$ cat config.mk
export PLATFORM = asap7
export DESIGN_NAME = uart_tx_fifo_flat
export DESIGN_NICKNAME = d
export VERILOG_FILES = /design/src/rtl/uart_pkg.sv /design/src/rtl/uart_tx_fifo_if.sv /design/src/rtl/uart_fifo_mem.sv /design/src/rtl/uart_tx_fifo.sv /design/src/flat_wrapper.sv
export SDC_FILE = /design/constraint.sdc
export NUM_CORES = 1
export LEC_CHECK = 0
export BUFFER_PORTS_ARGS = -buffer_cell BUFx2_ASAP7_75t_R
export CAP_MARGIN = 20
export CORE_MARGIN = 1.2
export CORE_UTILIZATION = 50
export CORNER = BC
export DETAILED_ROUTE_END_ITERATION = 6
export GPL_TIMING_DRIVEN = 0
export PLACE_DENSITY = 0.68
export SLEW_MARGIN = 10
export SYNTH_ARGS = -nofsm -noshare
export SYNTH_HDL_FRONTEND = slang
export SYNTH_SLANG_ARGS = --single-unit
$ cat constraint.sdc
# times in ps, capacitances in fF
create_clock -name clk -period 270 [get_ports clk]
set_input_delay 13.5 -clock clk [delete_from_list [all_inputs] [get_ports clk]]
set_output_delay 13.5 -clock clk [all_outputs]
set_load 1 [all_outputs]
$ cat src/rtl/uart_pkg.sv
// Shared types and constants for the UART transmit FIFO and its launch controller.
package uart_pkg;

  localparam int UART_DATA_WIDTH = 8;
  localparam int UART_FIFO_DEPTH = 16;
  localparam int UART_ADDR_WIDTH = 4;

  typedef enum logic [1:0] {
    IDLE    = 2'd0,
    LAUNCH  = 2'd1,
    WAIT_HI = 2'd2,
    WAIT_LO = 2'd3
  } tx_state_e;

endpackage

$ cat src/rtl/uart_tx_fifo_if.sv
// Producer/transmitter-facing bundle of uart_tx_fifo.
// UART_TX_FIFO_STATS_EN adds the drop_count and max_count statistics signals.
interface uart_tx_fifo_if import uart_pkg::*; #(
  parameter int DATA_WIDTH = UART_DATA_WIDTH,
  parameter int ADDR_WIDTH = UART_ADDR_WIDTH
);
  logic                  wr_en;
  logic [DATA_WIDTH-1:0] wr_data;
  logic                  full;
  logic                  empty;
  logic [ADDR_WIDTH:0]   count;
  logic                  overflow;
  logic                  tx_enable;
  logic [DATA_WIDTH-1:0] tx_data;
  logic                  tx_busy;
  logic                  launch_err;
`ifdef UART_TX_FIFO_STATS_EN
  logic [15:0]           drop_count;
  logic [ADDR_WIDTH:0]   max_count;

  modport master (output wr_en, wr_data, tx_busy,
                  input  full, empty, count, overflow, tx_enable, tx_data, launch_err,
                         drop_count, max_count);
  modport slave  (input  wr_en, wr_data, tx_busy,
                  output full, empty, count, overflow, tx_enable, tx_data, launch_err,
                         drop_count, max_count);
`else
  modport master (output wr_en, wr_data, tx_busy,
                  input  full, empty, count, overflow, tx_enable, tx_data, launch_err);
  modport slave  (input  wr_en, wr_data, tx_busy,
                  output full, empty, count, overflow, tx_enable, tx_data, launch_err);
`endif
endinterface

$ cat src/rtl/uart_fifo_mem.sv
// FIFO storage: synchronous write, asynchronous read, pointers owned by the parent.
module uart_fifo_mem #(
  parameter int DATA_WIDTH = 8,
  parameter int DEPTH      = 16,
  parameter int ADDR_WIDTH = 4
) (
  input  logic                  clk,
  input  logic                  we,
  input  logic [ADDR_WIDTH-1:0] waddr,
  input  logic [DATA_WIDTH-1:0] wdata,
  input  logic [ADDR_WIDTH-1:0] raddr,
  output logic [DATA_WIDTH-1:0] rdata
);
  logic [DATA_WIDTH-1:0] mem_q [DEPTH];

  always_ff @(posedge clk) begin
    if (we) mem_q[waddr] <= wdata;
  end

  assign rdata = mem_q[raddr];
endmodule

$ cat src/rtl/uart_tx_fifo.sv
// Byte FIFO plus launch FSM feeding a UART transmitter, paced on tx_busy.
// UART_TX_FIFO_STATS_EN adds a saturating drop counter and an occupancy high-water mark.
module uart_tx_fifo import uart_pkg::*; #(
  parameter int DATA_WIDTH   = UART_DATA_WIDTH,
  parameter int DEPTH        = UART_FIFO_DEPTH,
  parameter int ADDR_WIDTH   = UART_ADDR_WIDTH,
  parameter int BUSY_TIMEOUT = 8
) (
  input  logic           clk,
  input  logic           reset_tx,
  uart_tx_fifo_if.slave  bus
);
  localparam int TW = $clog2(BUSY_TIMEOUT) + 1;
  localparam logic [ADDR_WIDTH:0] DEPTH_C = (ADDR_WIDTH+1)'(DEPTH);
  localparam logic [TW-1:0]       TMO_C   = TW'(BUSY_TIMEOUT - 1);

  tx_state_e             state_q, state_d;
  logic [ADDR_WIDTH-1:0] wr_ptr_q, wr_ptr_d, rd_ptr_q, rd_ptr_d;
  logic [ADDR_WIDTH:0]   count_q, count_d;
  logic                  full_q, full_d, empty_q, empty_d;
  logic                  overflow_q, overflow_d;
  logic                  tx_enable_q, tx_enable_d;
  logic [DATA_WIDTH-1:0] tx_data_q, tx_data_d;
  logic                  launch_err_q, launch_err_d;
  logic [TW-1:0]         timer_q, timer_d;
  logic                  wr_accept, pop;
  logic [DATA_WIDTH-1:0] rd_data;

  // full is the registered flag, so a pop in the same cycle cannot rescue a write
  assign wr_accept = bus.wr_en && !full_q;

  uart_fifo_mem #(
    .DATA_WIDTH (DATA_WIDTH),
    .DEPTH      (DEPTH),
    .ADDR_WIDTH (ADDR_WIDTH)
  ) u_mem (
    .clk   (clk),
    .we    (wr_accept),
    .waddr (wr_ptr_q),
    .wdata (bus.wr_data),
    .raddr (rd_ptr_q),
    .rdata (rd_data)
  );

  always_comb begin
    state_d      = state_q;
    timer_d      = timer_q;
    tx_data_d    = tx_data_q;
    tx_enable_d  = 1'b0;
    launch_err_d = 1'b0;
    pop          = 1'b0;
    case (state_q)
      IDLE: begin
        if (!empty_q && !bus.tx_busy) begin
          pop         = 1'b1;
          tx_enable_d = 1'b1;
          tx_data_d   = rd_data;
          state_d     = LAUNCH;
        end
      end
      LAUNCH: begin
        timer_d = '0;
        state_d = WAIT_HI;
      end
      WAIT_HI: begin
        if (bus.tx_busy) begin
          state_d = WAIT_LO;
        end else if (timer_q == TMO_C) begin
          // transmitter never acknowledged: the byte is dropped, not retried
          launch_err_d = 1'b1;
          state_d      = IDLE;
        end else begin
          timer_d = timer_q + 1'b1;
        end
      end
      WAIT_LO: begin
        if (!bus.tx_busy) state_d = IDLE;
      end
      default: state_d = IDLE;
    endcase

    wr_ptr_d = wr_accept ? wr_ptr_q + 1'b1 : wr_ptr_q;
    rd_ptr_d = pop       ? rd_ptr_q + 1'b1 : rd_ptr_q;
    case ({wr_accept, pop})
      2'b10:   count_d = count_q + 1'b1;
      2'b01:   count_d = count_q - 1'b1;
      default: count_d = count_q;
    endcase
    full_d     = (count_d == DEPTH_C);
    empty_d    = (count_d == '0);
    overflow_d = bus.wr_en && full_q;
  end

  always_ff @(posedge clk or posedge reset_tx) begin
    if (reset_tx) begin
      state_q      <= IDLE;
      wr_ptr_q     <= '0;
      rd_ptr_q     <= '0;
      count_q      <= '0;
      full_q       <= 1'b0;
      empty_q      <= 1'b1;
      overflow_q   <= 1'b0;
      tx_enable_q  <= 1'b0;
      tx_data_q    <= '0;
      launch_err_q <= 1'b0;
      timer_q      <= '0;
    end else begin
      state_q      <= state_d;
      wr_ptr_q     <= wr_ptr_d;
      rd_ptr_q     <= rd_ptr_d;
      count_q      <= count_d;
      full_q       <= full_d;
      empty_q      <= empty_d;
      overflow_q   <= overflow_d;
      tx_enable_q  <= tx_enable_d;
      tx_data_q    <= tx_data_d;
      launch_err_q <= launch_err_d;
      timer_q      <= timer_d;
    end
  end

  assign bus.full       = full_q;
  assign bus.empty      = empty_q;
  assign bus.count      = count_q;
  assign bus.overflow   = overflow_q;
  assign bus.tx_enable  = tx_enable_q;
  assign bus.tx_data    = tx_data_q;
  assign bus.launch_err = launch_err_q;

`ifdef UART_TX_FIFO_STATS_EN
  logic [15:0]         drop_count_q, drop_count_d;
  logic [ADDR_WIDTH:0] max_count_q, max_count_d;

  always_comb begin
    drop_count_d = drop_count_q;
    if (overflow_d && (drop_count_q != 16'hFFFF)) drop_count_d = drop_count_q + 1'b1;
    max_count_d = (count_d > max_count_q) ? count_d : max_count_q;
  end

  always_ff @(posedge clk or posedge reset_tx) begin
    if (reset_tx) begin
      drop_count_q <= '0;
      max_count_q  <= '0;
    end else begin
      drop_count_q <= drop_count_d;
      max_count_q  <= max_count_d;
    end
  end

  assign bus.drop_count = drop_count_q;
  assign bus.max_count  = max_count_q;
`endif
endmodule

$ cat src/flat_wrapper.sv
// flat-port wrapper written by rule: the top's interface ports become plain ports
module uart_tx_fifo_flat import uart_pkg::*;
#(
  parameter int DATA_WIDTH   = UART_DATA_WIDTH,
  parameter int DEPTH        = UART_FIFO_DEPTH,
  parameter int ADDR_WIDTH   = UART_ADDR_WIDTH,
  parameter int BUSY_TIMEOUT = 8
)
  (clk, reset_tx, bus_wr_en, bus_wr_data, bus_tx_busy, bus_full, bus_empty, bus_count, bus_overflow, bus_tx_enable, bus_tx_data, bus_launch_err);
  uart_tx_fifo_if #(.DATA_WIDTH(DATA_WIDTH), .ADDR_WIDTH(ADDR_WIDTH)) bus_i ();
  input  logic clk;
  input  logic reset_tx;
  input wire logic [$bits(bus_i.wr_en)-1:0] bus_wr_en;
  input wire logic [$bits(bus_i.wr_data)-1:0] bus_wr_data;
  input wire logic [$bits(bus_i.tx_busy)-1:0] bus_tx_busy;
  output wire logic [$bits(bus_i.full)-1:0] bus_full;
  output wire logic [$bits(bus_i.empty)-1:0] bus_empty;
  output wire logic [$bits(bus_i.count)-1:0] bus_count;
  output wire logic [$bits(bus_i.overflow)-1:0] bus_overflow;
  output wire logic [$bits(bus_i.tx_enable)-1:0] bus_tx_enable;
  output wire logic [$bits(bus_i.tx_data)-1:0] bus_tx_data;
  output wire logic [$bits(bus_i.launch_err)-1:0] bus_launch_err;
  assign bus_i.wr_en = bus_wr_en;
  assign bus_i.wr_data = bus_wr_data;
  assign bus_i.tx_busy = bus_tx_busy;
  assign bus_full = bus_i.full;
  assign bus_empty = bus_i.empty;
  assign bus_count = bus_i.count;
  assign bus_overflow = bus_i.overflow;
  assign bus_tx_enable = bus_i.tx_enable;
  assign bus_tx_data = bus_i.tx_data;
  assign bus_launch_err = bus_i.launch_err;
  uart_tx_fifo #(.DATA_WIDTH(DATA_WIDTH), .DEPTH(DEPTH), .ADDR_WIDTH(ADDR_WIDTH), .BUSY_TIMEOUT(BUSY_TIMEOUT)) u_core (.clk(clk), .reset_tx(reset_tx), .bus(bus_i));
endmodule
==> results.sh, run 1 <==
export IMPL_worstRegToRegCells=8
export IMPL_worstMarginPinSlew_ps=227
export IMPL_fin_crit_sh=0.967
export IMPL_fin_nets=954
export IMPL_synth_top_area_frac=0.338
export IMPL_grt_setup_unrepaired="no"
export IMPL_slew_violations=0
export IMPL_leakage_nw=72.9
export IMPL_p_int_mw=3.37
export IMPL_synth_common_cells="128 x DFFHQNx1, 114 x AO21x1, 101 x NAND2x1"
export IMPL_pin_count=30
export IMPL_synthesis_area_um2=110
export IMPL_synth_simple_area_share=0.219
export IMPL_dieWidth_um=17.3
export IMPL_cts_sinks=160
export IMPL_relSlewSlack=0.290
export IMPL_coreArea_um2=216
export IMPL_pwr_share_seq=0.385
export IMPL_worstPathMaxFanout=6
export IMPL_first_pass_iters=4
export IMPL_hold_path_class="in2async"
export IMPL_worstPathRequired_ps=320
export IMPL_gp_congestion=0.601
export IMPL_drtAntennaViolNets=0
export IMPL_pwr_share_clk=0.154
export IMPL_synth_async_reset_ratio=0.200
export IMPL_maxCapViolations=0
export IMPL_wl_mm=2.42
export IMPL_end_kind="flop"
export IMPL_rows=54
export IMPL_grt_max_degree=33
export IMPL_dieArea_um2=298
export IMPL_synth_comb_area_leader="compound AO/OA/AOI/OAI gates"
export IMPL_grt_pass1_wl_mm=3.65
export IMPL_p_per_area_mw_per_mm2=41700
export IMPL_dp_hpwl_mm=1.65
export IMPL_switching_share=0.348
export IMPL_antenna_cells=0
export IMPL_area_delta_synth_final_pct=12.5
export IMPL_p_comb_frac=0.462
export IMPL_via_per_inst=7.25
export IMPL_cts_tree="done"
export IMPL_synth_area_leader_cell="DFFHQNx1"
export IMPL_synth_compound_area_share=0.234
export IMPL_ys_flop_type="DFFHQNx1"
export IMPL_fillers=1175
export IMPL_synth_warnings=1
export IMPL_grt_overflow_total=0
export IMPL_drive_above_1_share=0.338
export IMPL_drc=0
export IMPL_ys_types=41
export IMPL_cts_setup_buffers=0
export IMPL_cts_path_max_buffers=2
export IMPL_startpoint_type="flop"
export IMPL_synth_adder_area_share=0.00185
export IMPL_synth_area_leaders="DFFHQNx1 34%, DFFASRHQNx1 11%, AO21x1 9.0%"
export IMPL_htree_levels=4
export IMPL_clk_root_buffer_cell="BUFx4"
export IMPL_ys_seq_area_frac=0.448
export IMPL_setup_viol=0
export IMPL_synth_avg_cell_area_um2=0.132
export IMPL_die_h_um=17.3
export IMPL_start_util=0.511
export IMPL_cts_resized=0
export IMPL_synth_xor_area_frac=0.0131
export IMPL_ir_worst_vdd_mv=10.0
export IMPL_ctsHoldBuffers=29
export IMPL_setup_slack_ps=8.81
export IMPL_outcome="finished clean"
export IMPL_clock_latency_ps=62
export IMPL_path_class="reg2reg"
export IMPL_fin_setup_tns_ps=0
export IMPL_period_needed_ps=261
export IMPL_hold_viol=0
export IMPL_dp_slack_ps=11.8
export IMPL_cts_reportedPaths_clkPinSlew_ps=14
export IMPL_max_freq_mhz=3830
export IMPL_yosysMostFrequentCell="DFFHQNx1"
export IMPL_synth_seq_cells=160
export IMPL_arrival_ps=311
export IMPL_vias=7699
export IMPL_worst_clock_skew_ps=3.85
export IMPL_syn_inst=833
export IMPL_avgRoutedWirePerCell_um=2.27
export IMPL_p_switching_mw=1.80
export IMPL_cts_made_buffers=17
export IMPL_grt_pass1_vias=6680
export IMPL_grt_total_usage=0.0981
export IMPL_drt_iter0_drc=164
export IMPL_portBuffers=29
## power groups by stage
| stage | Sequential, mW | Clock (mW) | Combinational, mW |
|---|---|---|---|
| 5_1_grt | 2.01 | 0.826 | 2.49 |
| 2_1_floorplan | 1.99 | 0 | 2.07 |
| 6_report | 1.99 | 0.795 | 2.39 |
| 3_5_place_dp | 2.02 | 0 | 2.35 |
| 3_3_place_gp | 2.02 | 0 | 2.34 |
| 4_1_cts | 1.99 | 0.799 | 2.38 |
## registers in the layout, indices dropped and copies added (netlist names)
register,cells
u_core.timer_q,4
u_core.bus.count,5
u_core.bus.tx_data,8
u_core.state_q,2
u_core.bus.empty,1
u_core.bus.tx_enable,1
u_core.bus.overflow,1
u_core.rd_ptr_q,4
u_core.wr_ptr_q,4
u_core.bus.full,1
u_core.bus.launch_err,1
u_core.u_mem.mem_q,128
## logic make-up after synthesis
family | after synthesis
flip-flops | 160
AND/OR/NAND/NOR | 262
adder cells (fa/ha/maj) | 1
AO/OA/AOI/OAI | 254
XOR/XNOR | 9
other | 1
buffers and inverters | 146
## layer usage
layer | wire, um | vias to the layer above | share of wire | track usage
M4 | 227 | 36 | 0.094 | 0.0236
M1 | - | 2967 | - | -
M5 | 35 | 0 | 0.014 | 0.0209
M2 | 964 | 4292 | 0.40 | 0.238
M6 | 0 | 0 | 0 | 0
M3 | 1190 | 404 | 0.49 | 0.196
M7 | 0 | - | 0 | 0
## cells in the final DEF (no fill, tap or decap), types with 15 or more instances in the layout
| cell | instances |
|---|---|
| BUFx2 | 89 |
| NOR2x1 | 67 |
| DFFASRHQNx1 | 32 |
| BUFx3 | 22 |
| OA21x2 | 60 |
| BUFx10 | 16 |
| NAND2x1 | 101 |
| AND2x2 | 28 |
| AND3x1 | 15 |
| DFFHQNx1 | 128 |
| AO21x1 | 114 |
| TIEHIx1 | 32 |
| INVx1 | 78 |
| OA211x2 | 53 |
## critical path: stages (launching register included)
cell,delay [ps]
DFFASRHQNx1,52
NAND2x2,21
AND5x2,37
FAx1,28
XNOR2x2,26
OR5x1,33
OA21x2,15
OAI22x1,12
AND4x1,23
## area by class of cell
class	instances	area, um2	area share
timing repair buffer	58	4.23	0.0341
buffer	62	5.37	0.0432
sequential	160	49.5	0.398
inverter	84	3.81	0.0307
tap	108	3.15	0.0254
clock inverter	11	1.20	0.00963
tie	32	1.40	0.0113
multi-input combinational	526	51.6	0.416
clock buffer	21	3.91	0.0315
## path summary, 6_finish.rpt
path	start	end	slack, ps
max reg2reg	u_core.bus.full$_DFF_PP0_	u_core.bus.empty$_DFF_PP1_	9
max	u_core.bus.full$_DFF_PP0_	u_core.bus.empty$_DFF_PP1_	9
min reg2reg	u_core.u_mem.mem_q[7][2]$_DFFE_PP_	u_core.u_mem.mem_q[7][2]$_DFFE_PP_	45
min in group clk	bus_wr_data[6]	u_core.u_mem.mem_q[2][6]$_DFFE_PP_	3
max in group asynchronous	reset_tx	u_core.bus.empty$_DFF_PP1_	186
min	reset_tx	u_core.timer_q[2]$_DFFE_PP0P_	3
## metrics by stage
| step | total power, mW | hold WS (ps) | std cells | utilization | cell area (um2) |
|---|---|---|---|---|---|
| after floorplan | 4.06 | 15.0 | 864 | - | 112 |
| after global placement | 4.36 | 31.0 | 1001 | 0.542 | 117 |
| after detailed placement | 4.37 | 31.2 | 1001 | 0.542 | 117 |
| after CTS | 5.17 | 1.55 | 1062 | 0.575 | 124 |
| after global routing | 5.33 | 1.03 | 1062 | 0.575 | 124 |
| final | 5.17 | 2.93 | 1062 | 0.575 | 124 |
Power figures use the tool's default switching activity.
==> inputs of run 2 (changes only) <==
Settings changed: RECOVER_POWER set to 25.
==> results.sh, run 2 (same netlist as run 1, synthesis figures left out) <==
export IMPL_outcome="finished clean"
export IMPL_fin_setup_tns_ps=0
export IMPL_grt_pass1_wl_mm=3.65
export IMPL_end_kind="flop"
export IMPL_grt_max_degree=33
export IMPL_hold_slack_ps=2.84
export IMPL_pin_count=30
export IMPL_cts_resized=0
export IMPL_fin_area_um2=124
export IMPL_startpoint_type="flop"
export IMPL_final_cells=1062
export IMPL_drt_iter0_drc=188
export IMPL_arrival_ps=311
export IMPL_path_cells="NAND2x2 -> AND5x2 -> FAx1 -> XNOR2x2 -> OR5x1 -> OA21x2 -> OAI22x1 -> AND4x1"
export IMPL_dieWidth_um=17.3
export IMPL_portBuffers=29
export IMPL_die_h_um=17.3
export IMPL_hold_path_class="in2async"
export IMPL_clock_latency_ps=62
export IMPL_setup_viol=0
export IMPL_drc=0
export IMPL_maxCapViolations=0
export IMPL_p_switching_mw=1.80
export IMPL_highest_layer="M5"
export IMPL_crit_slowest_cell="DFFASRHQNx1"
export IMPL_avgRoutedWirePerCell_um=2.28
export IMPL_start_util=0.511
export IMPL_cts_reportedPaths_clkPinSlew_ps=14
export IMPL_wl_m2_um=973
export IMPL_leakage_nw=72.7
export IMPL_via_per_inst=7.27
export IMPL_path_class="reg2reg"
export IMPL_dieArea_um2=298
export IMPL_ir_worst_vdd_mv=10.0
export IMPL_worst_clock_skew_ps=3.96
export IMPL_worstMarginPinSlew_ps=226
export IMPL_cts_made_buffers=17
export IMPL_pwr_share_seq=0.385
export IMPL_grt_setup_unrepaired="no"
export IMPL_slowest_delay_ps=52
export IMPL_worstPathMaxFanout=6
export IMPL_first_pass_iters=4
export IMPL_pwr_share_clk=0.154
export IMPL_layout_common_cells="128 x DFFHQNx1, 114 x AO21x1, 101 x NAND2x1"
export IMPL_cts_tree="done"
export IMPL_dpl_cell_count=1001
export IMPL_area_delta_synth_final_pct=12.4
export IMPL_max_freq_mhz=3830
export IMPL_hold_viol=0
export IMPL_vias=7716
export IMPL_slew_violations=0
export IMPL_period_needed_ps=261
export IMPL_dp_hpwl_mm=1.65
export IMPL_p_int_mw=3.37
export IMPL_p_per_area_mw_per_mm2=41700
export IMPL_wl_m3_mm=1.19
export IMPL_antenna_cells=0
export IMPL_fin_nets=954
export IMPL_relSlewSlack=0.293
export IMPL_gp_congestion=0.601
export IMPL_grt_total_usage=0.0981
export IMPL_p_total_mw=5.17
export IMPL_cts_sinks=160
export IMPL_coreArea_um2=216
export IMPL_p_comb_frac=0.461
export IMPL_grt_overflow_total=0
export IMPL_wl_mm=2.42
export IMPL_worstRegToRegCells=8
export IMPL_worstPathRequired_ps=320
export IMPL_switching_share=0.348
export IMPL_placed_area_um2=117
export IMPL_rows=54
export IMPL_ctsHoldBuffers=29
export IMPL_grt_pass1_vias=6680
export IMPL_final_common_cell="DFFHQNx1"
export IMPL_clk_root_buffer_cell="BUFx4"
export IMPL_cts_setup_buffers=0
export IMPL_cts_path_max_buffers=2
export IMPL_fin_crit_sh=0.966
export IMPL_htree_levels=4
export IMPL_drive_above_1_share=0.335
export IMPL_top_register="u_core.u_mem.mem_q"
export IMPL_wl_m4_um=218
export IMPL_largest_register_ffs=128
export IMPL_drtAntennaViolNets=0
[run 2: cell types whose count changed in the layout (fill, tap and decap cells not counted)]
cell    change
BUFx2       +2
INVx3       -1
BUFx6f      -1
BUFx4f      -1
INVx2       -1
INVx1       +2
[run 2: final timing paths]
path,to,start,slack [ps]
max in group asynchronous,u_core.bus.empty$_DFF_PP1_,reset_tx,187
min in group clk,u_core.u_mem.mem_q[2][6]$_DFFE_PP_,bus_wr_data[6],3
max,u_core.bus.empty$_DFF_PP1_,u_core.bus.full$_DFF_PP0_,9
max reg2reg,u_core.bus.empty$_DFF_PP1_,u_core.bus.full$_DFF_PP0_,9
min reg2reg,u_core.u_mem.mem_q[7][2]$_DFFE_PP_,u_core.u_mem.mem_q[7][2]$_DFFE_PP_,45
min,u_core.timer_q[2]$_DFFE_PP0P_,reset_tx,3
[run 2: through the flow]
step | setup slack (ps) | util
final | 9.20 | 0.575
after floorplan | 25.8 | -
after detailed placement | 11.8 | 0.542
after global routing | 3.49 | 0.575
after CTS | 10.1 | 0.575
after global placement | 13.5 | 0.542
[run 2: cell type report]
type                       instances  area, um2
clock inverter                    11       1.20
multi-input combinational        526       51.6
timing repair buffer              58       4.23
fill                            1180       91.7
tie                               32       1.40
clock buffer                      21       3.91
tap                              108       3.15
inverter                          84       3.76
buffer                            62       5.25
sequential                       160       49.5
[run 2: power by group through the flow]
| stage | registers (mW) | logic (mW) | clock network, mW |
|---|---|---|---|
| 2_1_floorplan | 1.99 | 2.07 | 0 |
| 3_3_place_gp | 2.02 | 2.34 | 0 |
| 3_5_place_dp | 2.02 | 2.35 | 0 |
| 4_1_cts | 1.99 | 2.38 | 0.799 |
| 5_1_grt | 2.01 | 2.48 | 0.826 |
| 6_report | 1.99 | 2.38 | 0.796 |
[run 2: per-layer routing]
layer	track usage	vias up
M1	-	2967
M2	0.238	4315
M3	0.196	398
M4	0.0236	36
M5	0.0209	0
M6	0	0
M7	0	-
[run 2: worst max-delay path, delay by kind of cell, from the launching register on]
family	cells	cell delay, ps
AOI/OAI and AO/OA	2	27
xor gates and xnor gates	1	26
adders and majority gates	1	27
DFF	1	52
and+or+nand+nor	4	114
==> inputs of run 3 (changes only) <==
==> constraint.sdc (replaced) <==
# times in ps, capacitances in fF
create_clock -name clk -period 270 [get_ports clk]
set_input_delay 0 -clock clk [delete_from_list [all_inputs] [get_ports clk]]
set_output_delay 0 -clock clk [all_outputs]
set_load 1 [all_outputs]
==> results.sh, run 3 (same netlist as run 1, synthesis figures left out) <==
export IMPL_dieWidth_um=17.3
export IMPL_startpoint_type="flop"
export IMPL_fin_setup_tns_ps=0
export IMPL_dp_hpwl_mm=1.65
export IMPL_area_delta_synth_final_pct=13.5
export IMPL_layout_common_cells="128 x DFFHQNx1, 114 x AO21x1, 108 x BUFx2"
export IMPL_fin_nets=971
export IMPL_first_pass_iters=3
export IMPL_clk_root_buffer_cell="BUFx4"
export IMPL_drt_iter0_drc=182
export IMPL_p_switching_mw=1.81
export IMPL_worstRegToRegCells=8
export IMPL_avgRoutedWirePerCell_um=2.26
export IMPL_grt_overflow_total=0
export IMPL_pwr_share_clk=0.153
export IMPL_grt_setup_unrepaired="no"
export IMPL_wl_mm=2.44
export IMPL_cts_setup_buffers=0
export IMPL_top_register="u_core.u_mem.mem_q"
export IMPL_pin_count=30
export IMPL_gp_congestion=0.601
export IMPL_start_util=0.511
export IMPL_grt_pass1_vias=6782
export IMPL_die_h_um=17.3
export IMPL_fillers=1185
export IMPL_pwr_share_seq=0.383
export IMPL_worstPathRequired_ps=320
export IMPL_worstPathMaxFanout=6
export IMPL_cts_reportedPaths_clkPinSlew_ps=14
export IMPL_portBuffers=29
export IMPL_maxCapViolations=0
export IMPL_clock_latency_ps=62
export IMPL_worst_clock_skew_ps=4.01
export IMPL_grt_total_usage=0.0989
export IMPL_outcome="finished clean"
export IMPL_dieArea_um2=298
export IMPL_wl_m3_mm=1.20
export IMPL_hold_viol=0
export IMPL_r2r_start="u_core.bus.full$_DFF_PP0_"
export IMPL_setup_viol=0
export IMPL_grt_max_degree=33
export IMPL_rows=54
export IMPL_worstMarginPinSlew_ps=226
export IMPL_cts_made_buffers=17
export IMPL_ctsHoldBuffers=45
export IMPL_slew_violations=0
export IMPL_cts_sinks=160
export IMPL_drtAntennaViolNets=0
export IMPL_relSlewSlack=0.293
export IMPL_path_class="reg2reg"
export IMPL_drc=0
export IMPL_hold_path_class="in2async"
export IMPL_end_kind="flop"
export IMPL_arrival_ps=312
export IMPL_wl_m2_um=981
export IMPL_cts_tree="done"
export IMPL_final_common_cell="DFFHQNx1"
export IMPL_vias=7800
export IMPL_cts_resized=0
export IMPL_antenna_cells=0
export IMPL_coreArea_um2=216
export IMPL_wl_m4_um=218
export IMPL_final_cells=1079
export IMPL_fin_crit_sh=0.967
export IMPL_largest_register_ffs=128
export IMPL_leakage_nw=73.5
export IMPL_p_comb_frac=0.464
export IMPL_reg2reg_setup_slack_ps=9
export IMPL_p_per_area_mw_per_mm2=41500
export IMPL_grt_pass1_wl_mm=3.69
export IMPL_p_int_mw=3.38
export IMPL_period_needed_ps=261
export IMPL_ir_worst_vdd_mv=10.0
export IMPL_drive_above_1_share=0.347
export IMPL_dpl_cell_count=1001
export IMPL_htree_levels=4
export IMPL_via_per_inst=7.23
export IMPL_r2r_end="u_core.bus.empty$_DFF_PP1_"
export IMPL_switching_share=0.348
export IMPL_cts_path_max_buffers=2
export IMPL_max_freq_mhz=3830
==> run 3: cell types whose count changed in the layout (fill, tap and decap cells not counted) <==
cell	before	now
BUFx2	91	108
==> run 3: how the worst max path moves through the flow <==
stage / from / endpoint / slack, ps / depth (start not counted)
global placement: u_core.bus.full$_DFF_PP0_ / u_core.bus.empty$_DFF_PP1_ / 13 / 8
floorplan: u_core.bus.full$_DFF_PP0_ / u_core.bus.empty$_DFF_PP1_ / 26 / 8
finish: u_core.bus.full$_DFF_PP0_ / u_core.bus.empty$_DFF_PP1_ / 9 / 8
CTS: u_core.bus.full$_DFF_PP0_ / u_core.bus.empty$_DFF_PP1_ / 10 / 8
global route: u_core.bus.full$_DFF_PP0_ / u_core.bus.empty$_DFF_PP1_ / 3 / 8
detailed placement: u_core.bus.full$_DFF_PP0_ / u_core.bus.empty$_DFF_PP1_ / 12 / 8
==> run 3: routing by layer <==
metal,share of wire,GRT usage
M6,0,0
M4,0.089,0.0236
M3,0.49,0.199
M5,0.015,0.0208
M7,0,0
M2,0.40,0.238
==> run 3: critical path, stage by stage, from the launching register on <==
cell and delay [ps]:
DFFASRHQNx1 52, NAND2x2 21, AND5x2 37, FAx1 27, XNOR2x2 26, OR5x1 33, OA21x2 15, OAI22x1 12
AND4x1 23
==> run 3: layout make-up <==
type / count / area [um2] / share of cell area
flip-flops and latches: 160 / 49.5 / 0.395
plain buffers: 62 / 5.25 / 0.0419
repair buffers: 75 / 5.47 / 0.0437
well taps: 108 / 3.15 / 0.0251
inverters: 84 / 3.76 / 0.0300
clock inverters: 11 / 1.20 / 0.00955
tie cells: 32 / 1.40 / 0.0112
clock buffers: 21 / 3.91 / 0.0312
multi-input cells: 526 / 51.6 / 0.412
==> run 3: stage by stage <==
stage                      util  power [mW]  setup WS, ps  cell area [um2]  hold slack, ps
after floorplan               -        4.06          25.8              112            1.48
after global placement    0.542        4.36          13.5              117            17.5
after detailed placement  0.542        4.37          11.8              117            17.7
after CTS                 0.581        5.19          10.1              125          0.0138
after global routing      0.580        5.34          3.49              125           0.506
final                     0.580        5.19          8.80              125            1.15
==> run 3: power groups by stage <==
stage	combinational (mW)	clock, mW	sequential, mW
after floorplan	2.07	0	1.99
after global placement	2.34	0	2.02
after detailed placement	2.35	0	2.02
after CTS	2.40	0.799	1.99
after global routing	2.50	0.826	2.01
final	2.41	0.796	1.99
